File: config.mk
export PLATFORM = asap7
export DESIGN_NAME = xillybus_frame_sched
export DESIGN_NICKNAME = d
export VERILOG_FILES = /design/src/rtl/xillybus_frame_sched.sv
export SDC_FILE = /design/constraint.sdc
export NUM_CORES = 1
export LEC_CHECK = 0
export BUFFER_PORTS_ARGS = -buffer_cell BUFx4_ASAP7_75t_R
export CAP_MARGIN = 20
export CORE_MARGIN = 1
export CORE_UTILIZATION = 28
export CORNER = WC
export DETAILED_ROUTE_END_ITERATION = 8
export SETUP_SLACK_MARGIN = 50.0
export SYNTH_ARGS = -nofsm -noshare
export SYNTH_HDL_FRONTEND = slang
export SYNTH_SLANG_ARGS = --single-unit
File: constraint.sdc
# times in ps, capacitances in fF
create_clock -name bus_clk -period 600 [get_ports bus_clk]
set_input_delay 120 -clock bus_clk [delete_from_list [all_inputs] [get_ports bus_clk]]
set_output_delay 120 -clock bus_clk [all_outputs]
set_load 2 [all_outputs]
File: src/rtl/xillybus_frame_sched.sv
// rtl/xillybus_frame_sched.sv - frame scheduler between Xillybus 32-bit FIFOs and a block core
module xillybus_frame_sched #(
    parameter int FRAME_WORDS  = 1024,
    parameter int RESULT_WORDS = 1024,
    parameter int TIMEOUT      = 65535
) (
    input  logic        bus_clk,
    input  logic        bus_rst_n,
    input  logic        user_w_write_32_open,
    input  logic        user_r_read_32_open,
    input  logic        in_fifo_empty,
    input  logic [31:0] in_fifo_data,
    output logic        in_fifo_rd_en,
    output logic        core_in_valid,
    input  logic        core_in_ready,
    output logic [31:0] core_in_data,
    output logic        core_start,
    input  logic        core_done,
    output logic        core_abort,
    input  logic        core_out_valid,
    output logic        core_out_ready,
    input  logic [31:0] core_out_data,
    input  logic        out_fifo_full,
    output logic        out_fifo_wr_en,
    output logic [31:0] out_fifo_data,
    output logic        busy,
    output logic [15:0] frame_count,
    output logic        err_timeout,
    output logic        err_dropped
);
    localparam int LW = $clog2(FRAME_WORDS);
    localparam int DW = (RESULT_WORDS > 1) ? $clog2(RESULT_WORDS) : 1;
    localparam int TW = $clog2(TIMEOUT + 1);
    localparam logic [LW-1:0] LD_LAST  = LW'(FRAME_WORDS - 1);
    localparam logic [DW-1:0] DR_LAST  = DW'(RESULT_WORDS - 1);
    localparam logic [TW-1:0] TMO_LAST = TW'(TIMEOUT - 1);

    localparam logic [2:0] S_IDLE  = 3'd0;
    localparam logic [2:0] S_LOAD  = 3'd1;
    localparam logic [2:0] S_START = 3'd2;
    localparam logic [2:0] S_RUN   = 3'd3;
    localparam logic [2:0] S_DRAIN = 3'd4;

    logic [2:0]    state_q, state_d;
    logic [LW-1:0] ld_cnt_q, ld_cnt_d;
    logic [DW-1:0] dr_cnt_q, dr_cnt_d;
    logic [TW-1:0] timer_q, timer_d;
    logic [15:0]   frame_cnt_q, frame_cnt_d;
    logic          start_q, start_d;
    logic          abort_q, abort_d;
    logic          err_tmo_q, err_tmo_d;
    logic          err_drop_q, err_drop_d;
    logic          ld_fire, dr_fire;

    // Handshakes are combinational so a word can move every cycle.
    always_comb begin
        in_fifo_rd_en  = 1'b0;
        core_in_valid  = 1'b0;
        core_out_ready = 1'b0;
        out_fifo_wr_en = 1'b0;
        case (state_q)
            S_IDLE: in_fifo_rd_en = !user_w_write_32_open && !in_fifo_empty;
            S_LOAD: begin
                core_in_valid = user_w_write_32_open && !in_fifo_empty;
                in_fifo_rd_en = core_in_valid && core_in_ready;
            end
            S_DRAIN: begin
                core_out_ready = user_r_read_32_open ? !out_fifo_full : 1'b1;
                out_fifo_wr_en = user_r_read_32_open && core_out_valid && !out_fifo_full;
            end
            default: ;
        endcase
    end

    assign ld_fire = core_in_valid && core_in_ready;
    assign dr_fire = core_out_valid && core_out_ready;

    always_comb begin
        state_d     = state_q;
        ld_cnt_d    = ld_cnt_q;
        dr_cnt_d    = dr_cnt_q;
        timer_d     = timer_q;
        frame_cnt_d = frame_cnt_q;
        start_d     = 1'b0;
        abort_d     = 1'b0;
        err_tmo_d   = err_tmo_q;
        err_drop_d  = err_drop_q;
        case (state_q)
            S_IDLE: begin
                if (user_w_write_32_open && user_r_read_32_open && !in_fifo_empty)
                    state_d = S_LOAD;
            end
            S_LOAD: begin
                if (!user_w_write_32_open) begin
                    ld_cnt_d = '0;
                    abort_d  = 1'b1;
                    state_d  = S_IDLE;
                end else if (ld_fire) begin
                    if (ld_cnt_q == LD_LAST) begin
                        ld_cnt_d = '0;
                        start_d  = 1'b1;
                        state_d  = S_START;
                    end else begin
                        ld_cnt_d = ld_cnt_q + 1'b1;
                    end
                end
            end
            S_START: begin
                timer_d = '0;
                state_d = S_RUN;
            end
            S_RUN: begin
                // done on the timeout cycle still lets the frame complete
                if (core_done) begin
                    dr_cnt_d = '0;
                    state_d  = S_DRAIN;
                end else if (timer_q == TMO_LAST) begin
                    err_tmo_d = 1'b1;
                    abort_d   = 1'b1;
                    state_d   = S_IDLE;
                end else begin
                    timer_d = timer_q + 1'b1;
                end
            end
            S_DRAIN: begin
                if (dr_fire) begin
                    if (!user_r_read_32_open)
                        err_drop_d = 1'b1;
                    if (dr_cnt_q == DR_LAST) begin
                        dr_cnt_d    = '0;
                        frame_cnt_d = frame_cnt_q + 16'd1;
                        state_d     = S_IDLE;
                    end else begin
                        dr_cnt_d = dr_cnt_q + 1'b1;
                    end
                end
            end
            default: state_d = S_IDLE;
        endcase
    end

    always_ff @(posedge bus_clk) begin
        if (!bus_rst_n) begin
            state_q     <= S_IDLE;
            ld_cnt_q    <= '0;
            dr_cnt_q    <= '0;
            timer_q     <= '0;
            frame_cnt_q <= '0;
            start_q     <= 1'b0;
            abort_q     <= 1'b0;
            err_tmo_q   <= 1'b0;
            err_drop_q  <= 1'b0;
        end else begin
            state_q     <= state_d;
            ld_cnt_q    <= ld_cnt_d;
            dr_cnt_q    <= dr_cnt_d;
            timer_q     <= timer_d;
            frame_cnt_q <= frame_cnt_d;
            start_q     <= start_d;
            abort_q     <= abort_d;
            err_tmo_q   <= err_tmo_d;
            err_drop_q  <= err_drop_d;
        end
    end

    assign core_in_data  = in_fifo_data;
    assign out_fifo_data = core_out_data;
    assign core_start    = start_q;
    assign core_abort    = abort_q;
    assign busy          = (state_q != S_IDLE);
    assign frame_count   = frame_cnt_q;
    assign err_timeout   = err_tmo_q;
    assign err_dropped   = err_drop_q;

endmodule
==> results.yml, run 1 <==
floorplanning:
  die_x_um: 14.9
  die_height_um: 14.9
  die-area_um2: 221
  core_um2: 162
  ios: 162
  initial_utilization_pct: 28.6
  rows: 47
cts:
  htreeDepth: 3
  root_buffer: "BUFx4"
  cts_buffer_depth: 2
  cts_tree: "done"
  numCtsBuffers: 9
  clk_pin_slew_ps: 30
  postCtsHoldBufs: 0
  clock_latency_ps: 89
  clock-sinks: 59
sta:
  relSlewSlack_pct: 62.0
  max_freq_mhz: 1890
  period_needed_ps: 528
  slew_viol_final: 0
  rsz0062_at_grt: "no"
  fin_tns_setup_ps: 0
  fin_crit_sh_pct: 88.0
  timing.hold.ws_ps: 98.7
  final_hold_viol_count: 0
  finalSetupViolations: 0
  skew_ps: 5.70
  worstMarginPinSlew_ps: 122
pwr:
  power.density_mw_per_mm2: 3550
  vdd_ir_drop_max_uv: 1020
  p_leak_uw: 0.685
placed_design:
  place_congestion: 0.521
  place_hpwl_um: 598
  io_buffers: 33
synth:
  syn_inst: 385
  synth_cell_types: 31
  seq_area_frac_synth_pct: 37.1
  synth.avg_cell_area_um2: 0.121
  yosys_warnings: 1
  netlist_area_um2: 46.4
  syn-num-nets: 458
  ys_ff_latch: 59
drt:
  drc: 0
  drt_pre_antenna_iters: 3
  drtAntennaViolNets: 0
  vias_per_cell: 6.45
  wl_um: 801
  drt_iter0_drc: 45
  vias: 2910
  wl_per_cell_um: 1.78
layout:
  syn_to_final_growth_pct: 4.71
  most-common-layout-cells: "59 x DFFHQNx1, 42 x BUFx4, 38 x INVx1, 31 x AND3x1, 26 x AND2x2"
  fillers: 747
  layout-drive-gt1-share_pct: 33.6
  diodes: 0
  final_common_cell: "DFFHQNx1"
  fin_nets: 425
global_route:
  groute.usage.overall_pct: 4.56
  grt_pass1_vias: 2749
  gr-total-overflow: 0
  grt_pass1_wl_um: 1300
  grt_max_degree: 40
critical_path:
  slowest_delay_ps: 107
  end_kind: "primary output"
  path_cells: "NAND2x1 -> NOR2x1 -> AND3x1 -> AO32x1 -> BUFx4"
  worst_ep_arrival_time_ps: 408
  crit_path_start_kind: "register"
  path_class: "register to primary output"
  r2r_slack_ps: 102
  cp_data_required_time_ps: 480
  cpMaxStageDelayCell: "DFFHQNx1"
  cp_max_fo: 6
min_path:
  hold_class: "register to register"
run:
  maxCapViolations: 0
status:
  status: "finished, final reports clean"
state kept, by name, indices dropped and copies added, names as in the netlist:
register / flops
state_q: 3
core_abort: 1
err_timeout: 1
frame_count: 16
dr_cnt_q: 10
timer_q: 16
ld_cnt_q: 10
core_start: 1
err_dropped: 1
cell families after synthesis:
group | count (synthesis) | share of synthesized area (%)
simple gates | 139 | 28.1
compound gates | 50 | 11.8
buf+inv | 118 | 16.4
xor+xnor | 19 | 6.66
flops | 59 | 37.1
worst paths after layout:
| kind | from | end | cells past startpoint |
|---|---|---|---|
| worst min register to register | dr_cnt_q[7] | dr_cnt_q[7] | 2 |
| worst min-delay path | dr_cnt_q[7] | dr_cnt_q[7] | 2 |
| worst max register to register | dr_cnt_q[5] | frame_count[14] | 6 |
| worst max-delay path | state_q[2] | in_fifo_rd_en | 5 |
what timing repair did:
item,CTS,global route
setup endpoints to repair,0,2
setup buffers,0,1
gates resized for setup,0,1
power by group:
| part | switching (uW) | internal (uW) | total [uW] | leakage, uW |
|---|---|---|---|---|
| sequential | 0.129 | 91.8 | 92.1 | 0.148 |
| clock | 32.1 | 40.3 | 72.4 | 0.0299 |
| combinational | 4.34 | 3.16 | 8.00 | 0.508 |
cell usage after synthesis (all sizes together):
| cell type | n | area share [%] |
|---|---|---|
| AO21 | 14 | 2.6 |
| OA211 | 6 | 1.5 |
| OAI21 | 19 | 4.8 |
| AOI21 | 1 | 0.25 |
| NOR3 | 1 | 0.35 |
| OR2 | 8 | 1.8 |
| OR5 | 10 | 2.6 |
| XOR2 | 14 | 4.8 |
| AND2 | 26 | 4.9 |
| OA21 | 6 | 1.3 |
| OR4 | 15 | 3.3 |
| DFFHQN | 59 | 37 |
| AND4 | 7 | 1.5 |
| OR3 | 22 | 4.2 |
| AO32 | 1 | 0.25 |
| AND3 | 34 | 6.5 |
| BUF | 80 | 13 |
| AO22 | 1 | 0.28 |
| NOR2 | 3 | 0.57 |
| INV | 38 | 3.6 |
| AOI211 | 2 | 0.75 |
| XNOR2 | 5 | 1.8 |
| NAND2 | 13 | 2.5 |
metal layers:
layer	GRT usage (%)	wire [um]
M2	9.86	322
M3	7.19	325
M7	0	0
M6	0.316	2
M4	2.70	80
M5	2.83	70
cell type report:
type | count | area, um2 | share of cell area, %
Multi-Input combinational cell | 208 | 21.6 | 44.5
Sequential cell | 59 | 17.2 | 35.4
Timing Repair Buffer | 36 | 3.59 | 7.38
Tap cell | 94 | 2.74 | 5.64
Clock buffer | 16 | 1.78 | 3.66
Inverter | 38 | 1.66 | 3.42
worst max-delay path: cells and delay by family, from the launching register on:
| kind | cells | cell delay (ps) |
|---|---|---|
| AOI/OAI and AO/OA | 1 | 49 |
| and+or+nand+nor | 3 | 118 |
| DFF | 1 | 107 |
| buffers and inverters | 1 | 44 |
per-stage QoR:
stage,power (uW),cell area (um2),util [%],std cells,worst slack (ps)
after floorplan,110,46.4,-,385,88.2
after global placement,104,46.7,28.8,434,62.6
after detailed placement,104,46.7,28.8,434,57.8
after CTS,174,48.5,29.9,450,63.2
after global routing,177,48.6,29.9,451,50.4
final,173,48.6,29.9,451,72.0
(Power assumes the default switching activity.)
==> run 2: changes to the inputs <==
--- a/config.mk
+++ b/config.mk
@@ -5,6 +5,7 @@
 export SDC_FILE = /design/constraint.sdc
 export NUM_CORES = 1
 export LEC_CHECK = 0
+export ABC_AREA = 1
 export BUFFER_PORTS_ARGS = -buffer_cell BUFx4_ASAP7_75t_R
 export CAP_MARGIN = 20
 export CORE_MARGIN = 1
==> run 2 against run 1 <==
Global-route usage fell by 0.069 points. Clock power decreased by 2%. Total power rose by 7.0%. Sequential power increased by 1%. Critical path depth increased by 1. Via count grew 22%. Largest cell class unchanged. Cell area grew 22%. Fmax fell by 0.17%. Sequential share of layout area decreased by 6.4 points. Combinational power rose to 2.6 times the previous value. Highest routed layer unchanged. Setup slack worse by 0.91 ps.
==> results.yml, run 2 <==
cts:
  clock_latency_ps: 89
  postCtsHoldBufs: 0
  cts.repair.resized: 0
  clk_pin_slew_ps: 30
  numCtsBuffers: 9
  root_buffer: "BUFx4"
  clock-sinks: 59
  cts_buffer_depth: 2
  cts_tree: "done"
  htreeDepth: 3
drt:
  drc: 0
  m3_length_um: 412
  dr_wl_m4_um: 68
  drt_pre_antenna_iters: 4
  wl_m2_um: 393
  drtAntennaViolNets: 0
  vias: 3548
  vias_per_cell: 6.09
  wl_um: 942
  wl_per_cell_um: 1.62
  highest_layer: "M6"
  drt_iter0_drc: 29
run:
  maxCapViolations: 0
sta:
  skew_ps: 5.15
  rsz0062_at_grt: "no"
  final_hold_viol_count: 0
  slew_viol_final: 0
  finalSetupViolations: 0
  max_freq_mhz: 1890
  fin_crit_sh_pct: 88.2
  worstMarginPinSlew_ps: 125
  period_needed_ps: 529
  relSlewSlack_pct: 61.0
  fin_tns_setup_ps: 0
layout:
  final_core_util_pct: 30.0
  seq_area_um2: 17.2
  multiInputGateArea_um2: 30.2
  most-common-layout-cells: "67 x INVx1, 62 x NOR2x1, 59 x DFFHQNx1, 47 x NAND2x1, 42 x BUFx4"
  design_area_um2: 59.4
  fin_cells: 583
  fin_nets: 547
  layout-drive-gt1-share_pct: 26.1
  fillers: 894
  syn_to_final_growth_pct: 5.96
  diodes: 0
  final_common_cell: "INVx1"
synth:
  netlist_area_um2: 56.0
  ys.flop_type: "DFFHQNx1"
  syn-num-nets: 568
  seq_area_frac_synth_pct: 30.7
  async_reset_ff_share_pct: 0
  yosys.area.top_type: "DFFHQNx1"
  yosys_warnings: 1
  synth.top_cells.by_count: "69 x BUFx2, 68 x INVx1, 62 x NOR2x1"
  synth_cell_types: 31
  synth.avg_cell_area_um2: 0.113
  syn_inst: 495
  ys_ff_latch: 59
  synth_top_area_share_pct: 30.7
  synth_area_leaders: "DFFHQNx1 31%, NOR2x1 9.7%, BUFx2 9.0%"
  yosysMostFrequentCell: "BUFx2"
floorplanning:
  die_x_um: 16.1
  initial_utilization_pct: 28.3
  core_um2: 198
  die_height_um: 16.1
  ios: 162
  die-area_um2: 261
  rows: 52
pwr:
  vdd_ir_drop_max_uv: 768
  p_leak_uw: 0.743
  power.density_mw_per_mm2: 3110
critical_path:
  path_class: "register to primary output"
  cp_data_required_time_ps: 480
  cpMaxStageDelayCell: "DFFHQNx1"
  cp_max_fo: 4
  end_kind: "primary output"
  crit_path_start_kind: "register"
  worst_ep_arrival_time_ps: 409
  slowest_delay_ps: 89
  path_cells: "INVx2 -> NOR2x1 -> NAND2x1 -> NOR2x2 -> AO32x1 -> BUFx4"
placed_design:
  postPlaceCellArea_um2: 57.4
  io_buffers: 33
  place_hpwl_um: 753
  place_congestion: 0.534
  dp.cells: 564
global_route:
  grt_max_degree: 18
  gr-total-overflow: 0
  grt_pass1_wl_um: 1540
  groute.usage.overall_pct: 4.49
  grt_pass1_vias: 3357
min_path:
  hold_class: "register to register"
status:
  status: "finished, final reports clean"
## run 2: worst paths after layout
kind                                   from             to  slack [ps]  cells past startpoint
worst max-delay path             state_q[2]  in_fifo_rd_en          71                      6
worst min register to register  dr_cnt_q[5]    dr_cnt_q[5]          80                      1
worst max register to register   state_q[0]     timer_q[4]          83                      9
worst min-delay path            dr_cnt_q[5]    dr_cnt_q[5]          80                      1
## run 2: kinds of logic (layout without fill, tap and decap cells)
| family | Yosys count | count (layout) | synth area share (%) |
|---|---|---|---|
| simple gates | 196 | 196 | 35.1 |
| xor+xnor | 3 | 3 | 0.859 |
| compound gates | 91 | 91 | 17.9 |
| flops | 59 | 59 | 30.7 |
| buf+inv | 146 | 130 | 15.5 |
## run 2: routing by layer
layer	track usage [%]	vias to the layer above
M1	-	1450
M3	8.02	106
M6	0.338	0
M5	2.59	28
M4	1.25	134
M2	10.1	1830
M7	0	-
## run 2: final cells by class
class,count,area share (%)
clock buffers,16,2.92
well taps,104,5.11
inverters,76,5.90
repair buffers,38,6.29
flip-flops and latches,59,29.0
multi-input cells,290,50.8
## run 2: critical path, delay by kind of cell (launching register included)
kind / cells / cell delay, ps
simple gates: 3 / 105
flops: 1 / 89
buf+inv: 2 / 72
compound gates: 1 / 54
## run 2: what timing repair did
item,CTS,global route
setup endpoints to repair,1,1
hold endpoints to repair,0,0
setup buffers,1,2
gates cloned,0,0
## run 2: metrics by stage
stage                     setup slack, ps  power (uW)  hold slack (ps)
after global placement                119         117             79.1
after global routing                 52.2         191             82.4
after CTS                            51.4         186             80.3
after floorplan                       154         121             77.1
after detailed placement              111         117             80.0
final                                71.1         185             79.9
## run 2: power by group
part           leakage, uW  internal, uW  switching (uW)
Combinational        0.567          7.65            12.5
Clock               0.0285          38.4            32.2
Sequential           0.148          92.4           0.654
Total                0.743           138            45.4
==> run 3: changes to the inputs <==
==> constraint.sdc (replaced) <==
# times in ps, capacitances in fF
create_clock -name bus_clk -period 580 [get_ports bus_clk]
set_input_delay 116 -clock bus_clk [delete_from_list [all_inputs] [get_ports bus_clk]]
set_output_delay 116 -clock bus_clk [all_outputs]
set_load 2 [all_outputs]
==> run 3 against run 2 <==
Core utilization rose by 0.48 points. Setup slack improved by 0.67 ps. Sequential share of layout area fell by 0.46 points. Hold slack improved by 0.53 ps. Clock-buffer cell count did not move. Combinational power rose by 16%. Critical endpoint is now timer_q[4]. Highest routed layer unchanged.
==> results.yml, run 3 (synthesized netlist as in run 2, its figures left out) <==
pwr:
  swShare_pct: 25.0
  p_sw_uw: 48.5
  comb_power_share_pct: 12.4
  vdd_ir_drop_max_uv: 852
  power.density_mw_per_mm2: 3220
  seq_power_share_pct: 49.6
  p_int_uw: 145
  clockPowerShare_pct: 38.0
  p_leak_uw: 0.764
min_path:
  hold_class: "register to register"
  min_path_cells: 1
sta:
  period_needed_ps: 508
  timing.hold.ws_ps: 80.4
  fin_tns_setup_ps: 0
  skew_ps: 6.29
  finalSetupViolations: 0
  relSlewSlack_pct: 58.7
  worstMarginPinSlew_ps: 132
  final_hold_viol_count: 0
  fin_crit_sh_pct: 87.6
  finalWorstSetupSlack_ps: 71.7
  rsz0062_at_grt: "no"
  max_freq_mhz: 1970
  slew_viol_final: 0
cts:
  clock_latency_ps: 91
  clk_pin_slew_ps: 31
  cts_buffer_depth: 2
  htreeDepth: 3
  numCtsBuffers: 9
  root_buffer: "BUFx4"
  clock-sinks: 59
  cts_tree: "done"
floorplanning:
  die_x_um: 16.1
  core_um2: 198
  die_height_um: 16.1
  die-area_um2: 261
  ios: 162
  initial_utilization_pct: 28.3
  rows: 52
layout:
  design_area_um2: 60.3
  fin_nets: 558
  most-common-layout-cells: "67 x INVx1, 62 x NOR2x1, 59 x DFFHQNx1, 45 x NAND2x1, 42 x BUFx4"
  final_common_cell: "INVx1"
  syn_to_final_growth_pct: 7.65
  layout-drive-gt1-share_pct: 28.2
  fin_cells: 594
  diodes: 0
placed_design:
  dp.cells: 564
  io_buffers: 33
  postPlaceCellArea_um2: 57.4
  place_ws_ps: 97.1
  place_hpwl_um: 765
  place_congestion: 0.536
drt:
  vias: 3623
  drt_pre_antenna_iters: 2
  wl_um: 984
  m3_length_um: 439
  drc: 0
  vias_per_cell: 6.10
  wl_m2_um: 398
  drt_iter0_drc: 48
  wl_per_cell_um: 1.66
  drtAntennaViolNets: 0
  highest_layer: "M6"
  dr_wl_m4_um: 81
global_route:
  grt_pass1_wl_um: 1570
  grt_max_degree: 18
  gr-total-overflow: 0
  grt_pass1_vias: 3419
  groute.usage.overall_pct: 4.64
status:
  status: "finished, final reports clean"
critical_path:
  worst_ep_arrival_time_ps: 574
  cp_data_required_time_ps: 646
  crit_path_start_kind: "register"
  cp_max_fo: 9
  path_class: "register to register"
  ff2ff_path_depth: 10
  end_kind: "register"
run:
  maxCapViolations: 0
[run 3: cell types whose count changed in the layout (fill, tap and decap cells not counted), sizes merged]
cell,delta
BUF,+11
[run 3: area by class of cell]
cell class / instances / area (um2)
Clock buffer: 16 / 1.74
Fill cell: 902 / 138
Inverter: 76 / 3.50
Multi-Input combinational cell: 290 / 30.3
Sequential cell: 59 / 17.2
Tap cell: 104 / 3.03
Timing Repair Buffer: 49 / 4.56
[run 3: layer usage]
metal / track usage, % / vias to the layer above
M7: 0 / -
M6: 0.338 / 0
M5: 2.46 / 28
M4: 1.82 / 128
M3: 8.46 / 115
M2: 9.94 / 1880
M1: - / 1472
[run 3: worst max-delay path, cell delays in order (launching register included)]
cell and delay [ps]:
DFFHQNx1 93, BUFx3 44, BUFx3 31, INVx3 13, AND3x4 45, NAND2x2 17, AOI21x1 58, NOR2x2 59
BUFx2 54, OR3x1 48, AOI21x1 19
[run 3: power by group through the flow]
stage                     Clock, uW  Sequential [uW]  Combinational [uW]
after floorplan                   0              100                25.0
after global placement            0              100                20.7
after detailed placement          0              100                20.7
after CTS                      75.3             96.2                22.4
after global routing           78.9             96.2                25.1
final                          73.8             96.2                24.0
[run 3: timing repair]
item,CTS,global route
setup buffers,3,11
pin swaps,0,2
hold buffers,0,0
endpoints found under the setup margin,1,6
endpoints found under the hold margin,0,0
gates resized for setup,1,1
[run 3: path summary, 6_finish.rpt]
path | from | to | slack (ps)
setup / recovery | state_q[0] | timer_q[4] | 72
hold / removal | timer_q[10] | timer_q[10] | 80
setup reg to reg | state_q[0] | timer_q[4] | 72
hold reg to reg | timer_q[10] | timer_q[10] | 80
[run 3: metrics by stage]
stage | util (%) | total power, uW
2_1_floorplan | - | 125
3_3_place_gp | 29.0 | 121
3_5_place_dp | 29.0 | 121
4_1_cts | 30.0 | 194
5_1_grt | 30.5 | 200
6_report | 30.5 | 194
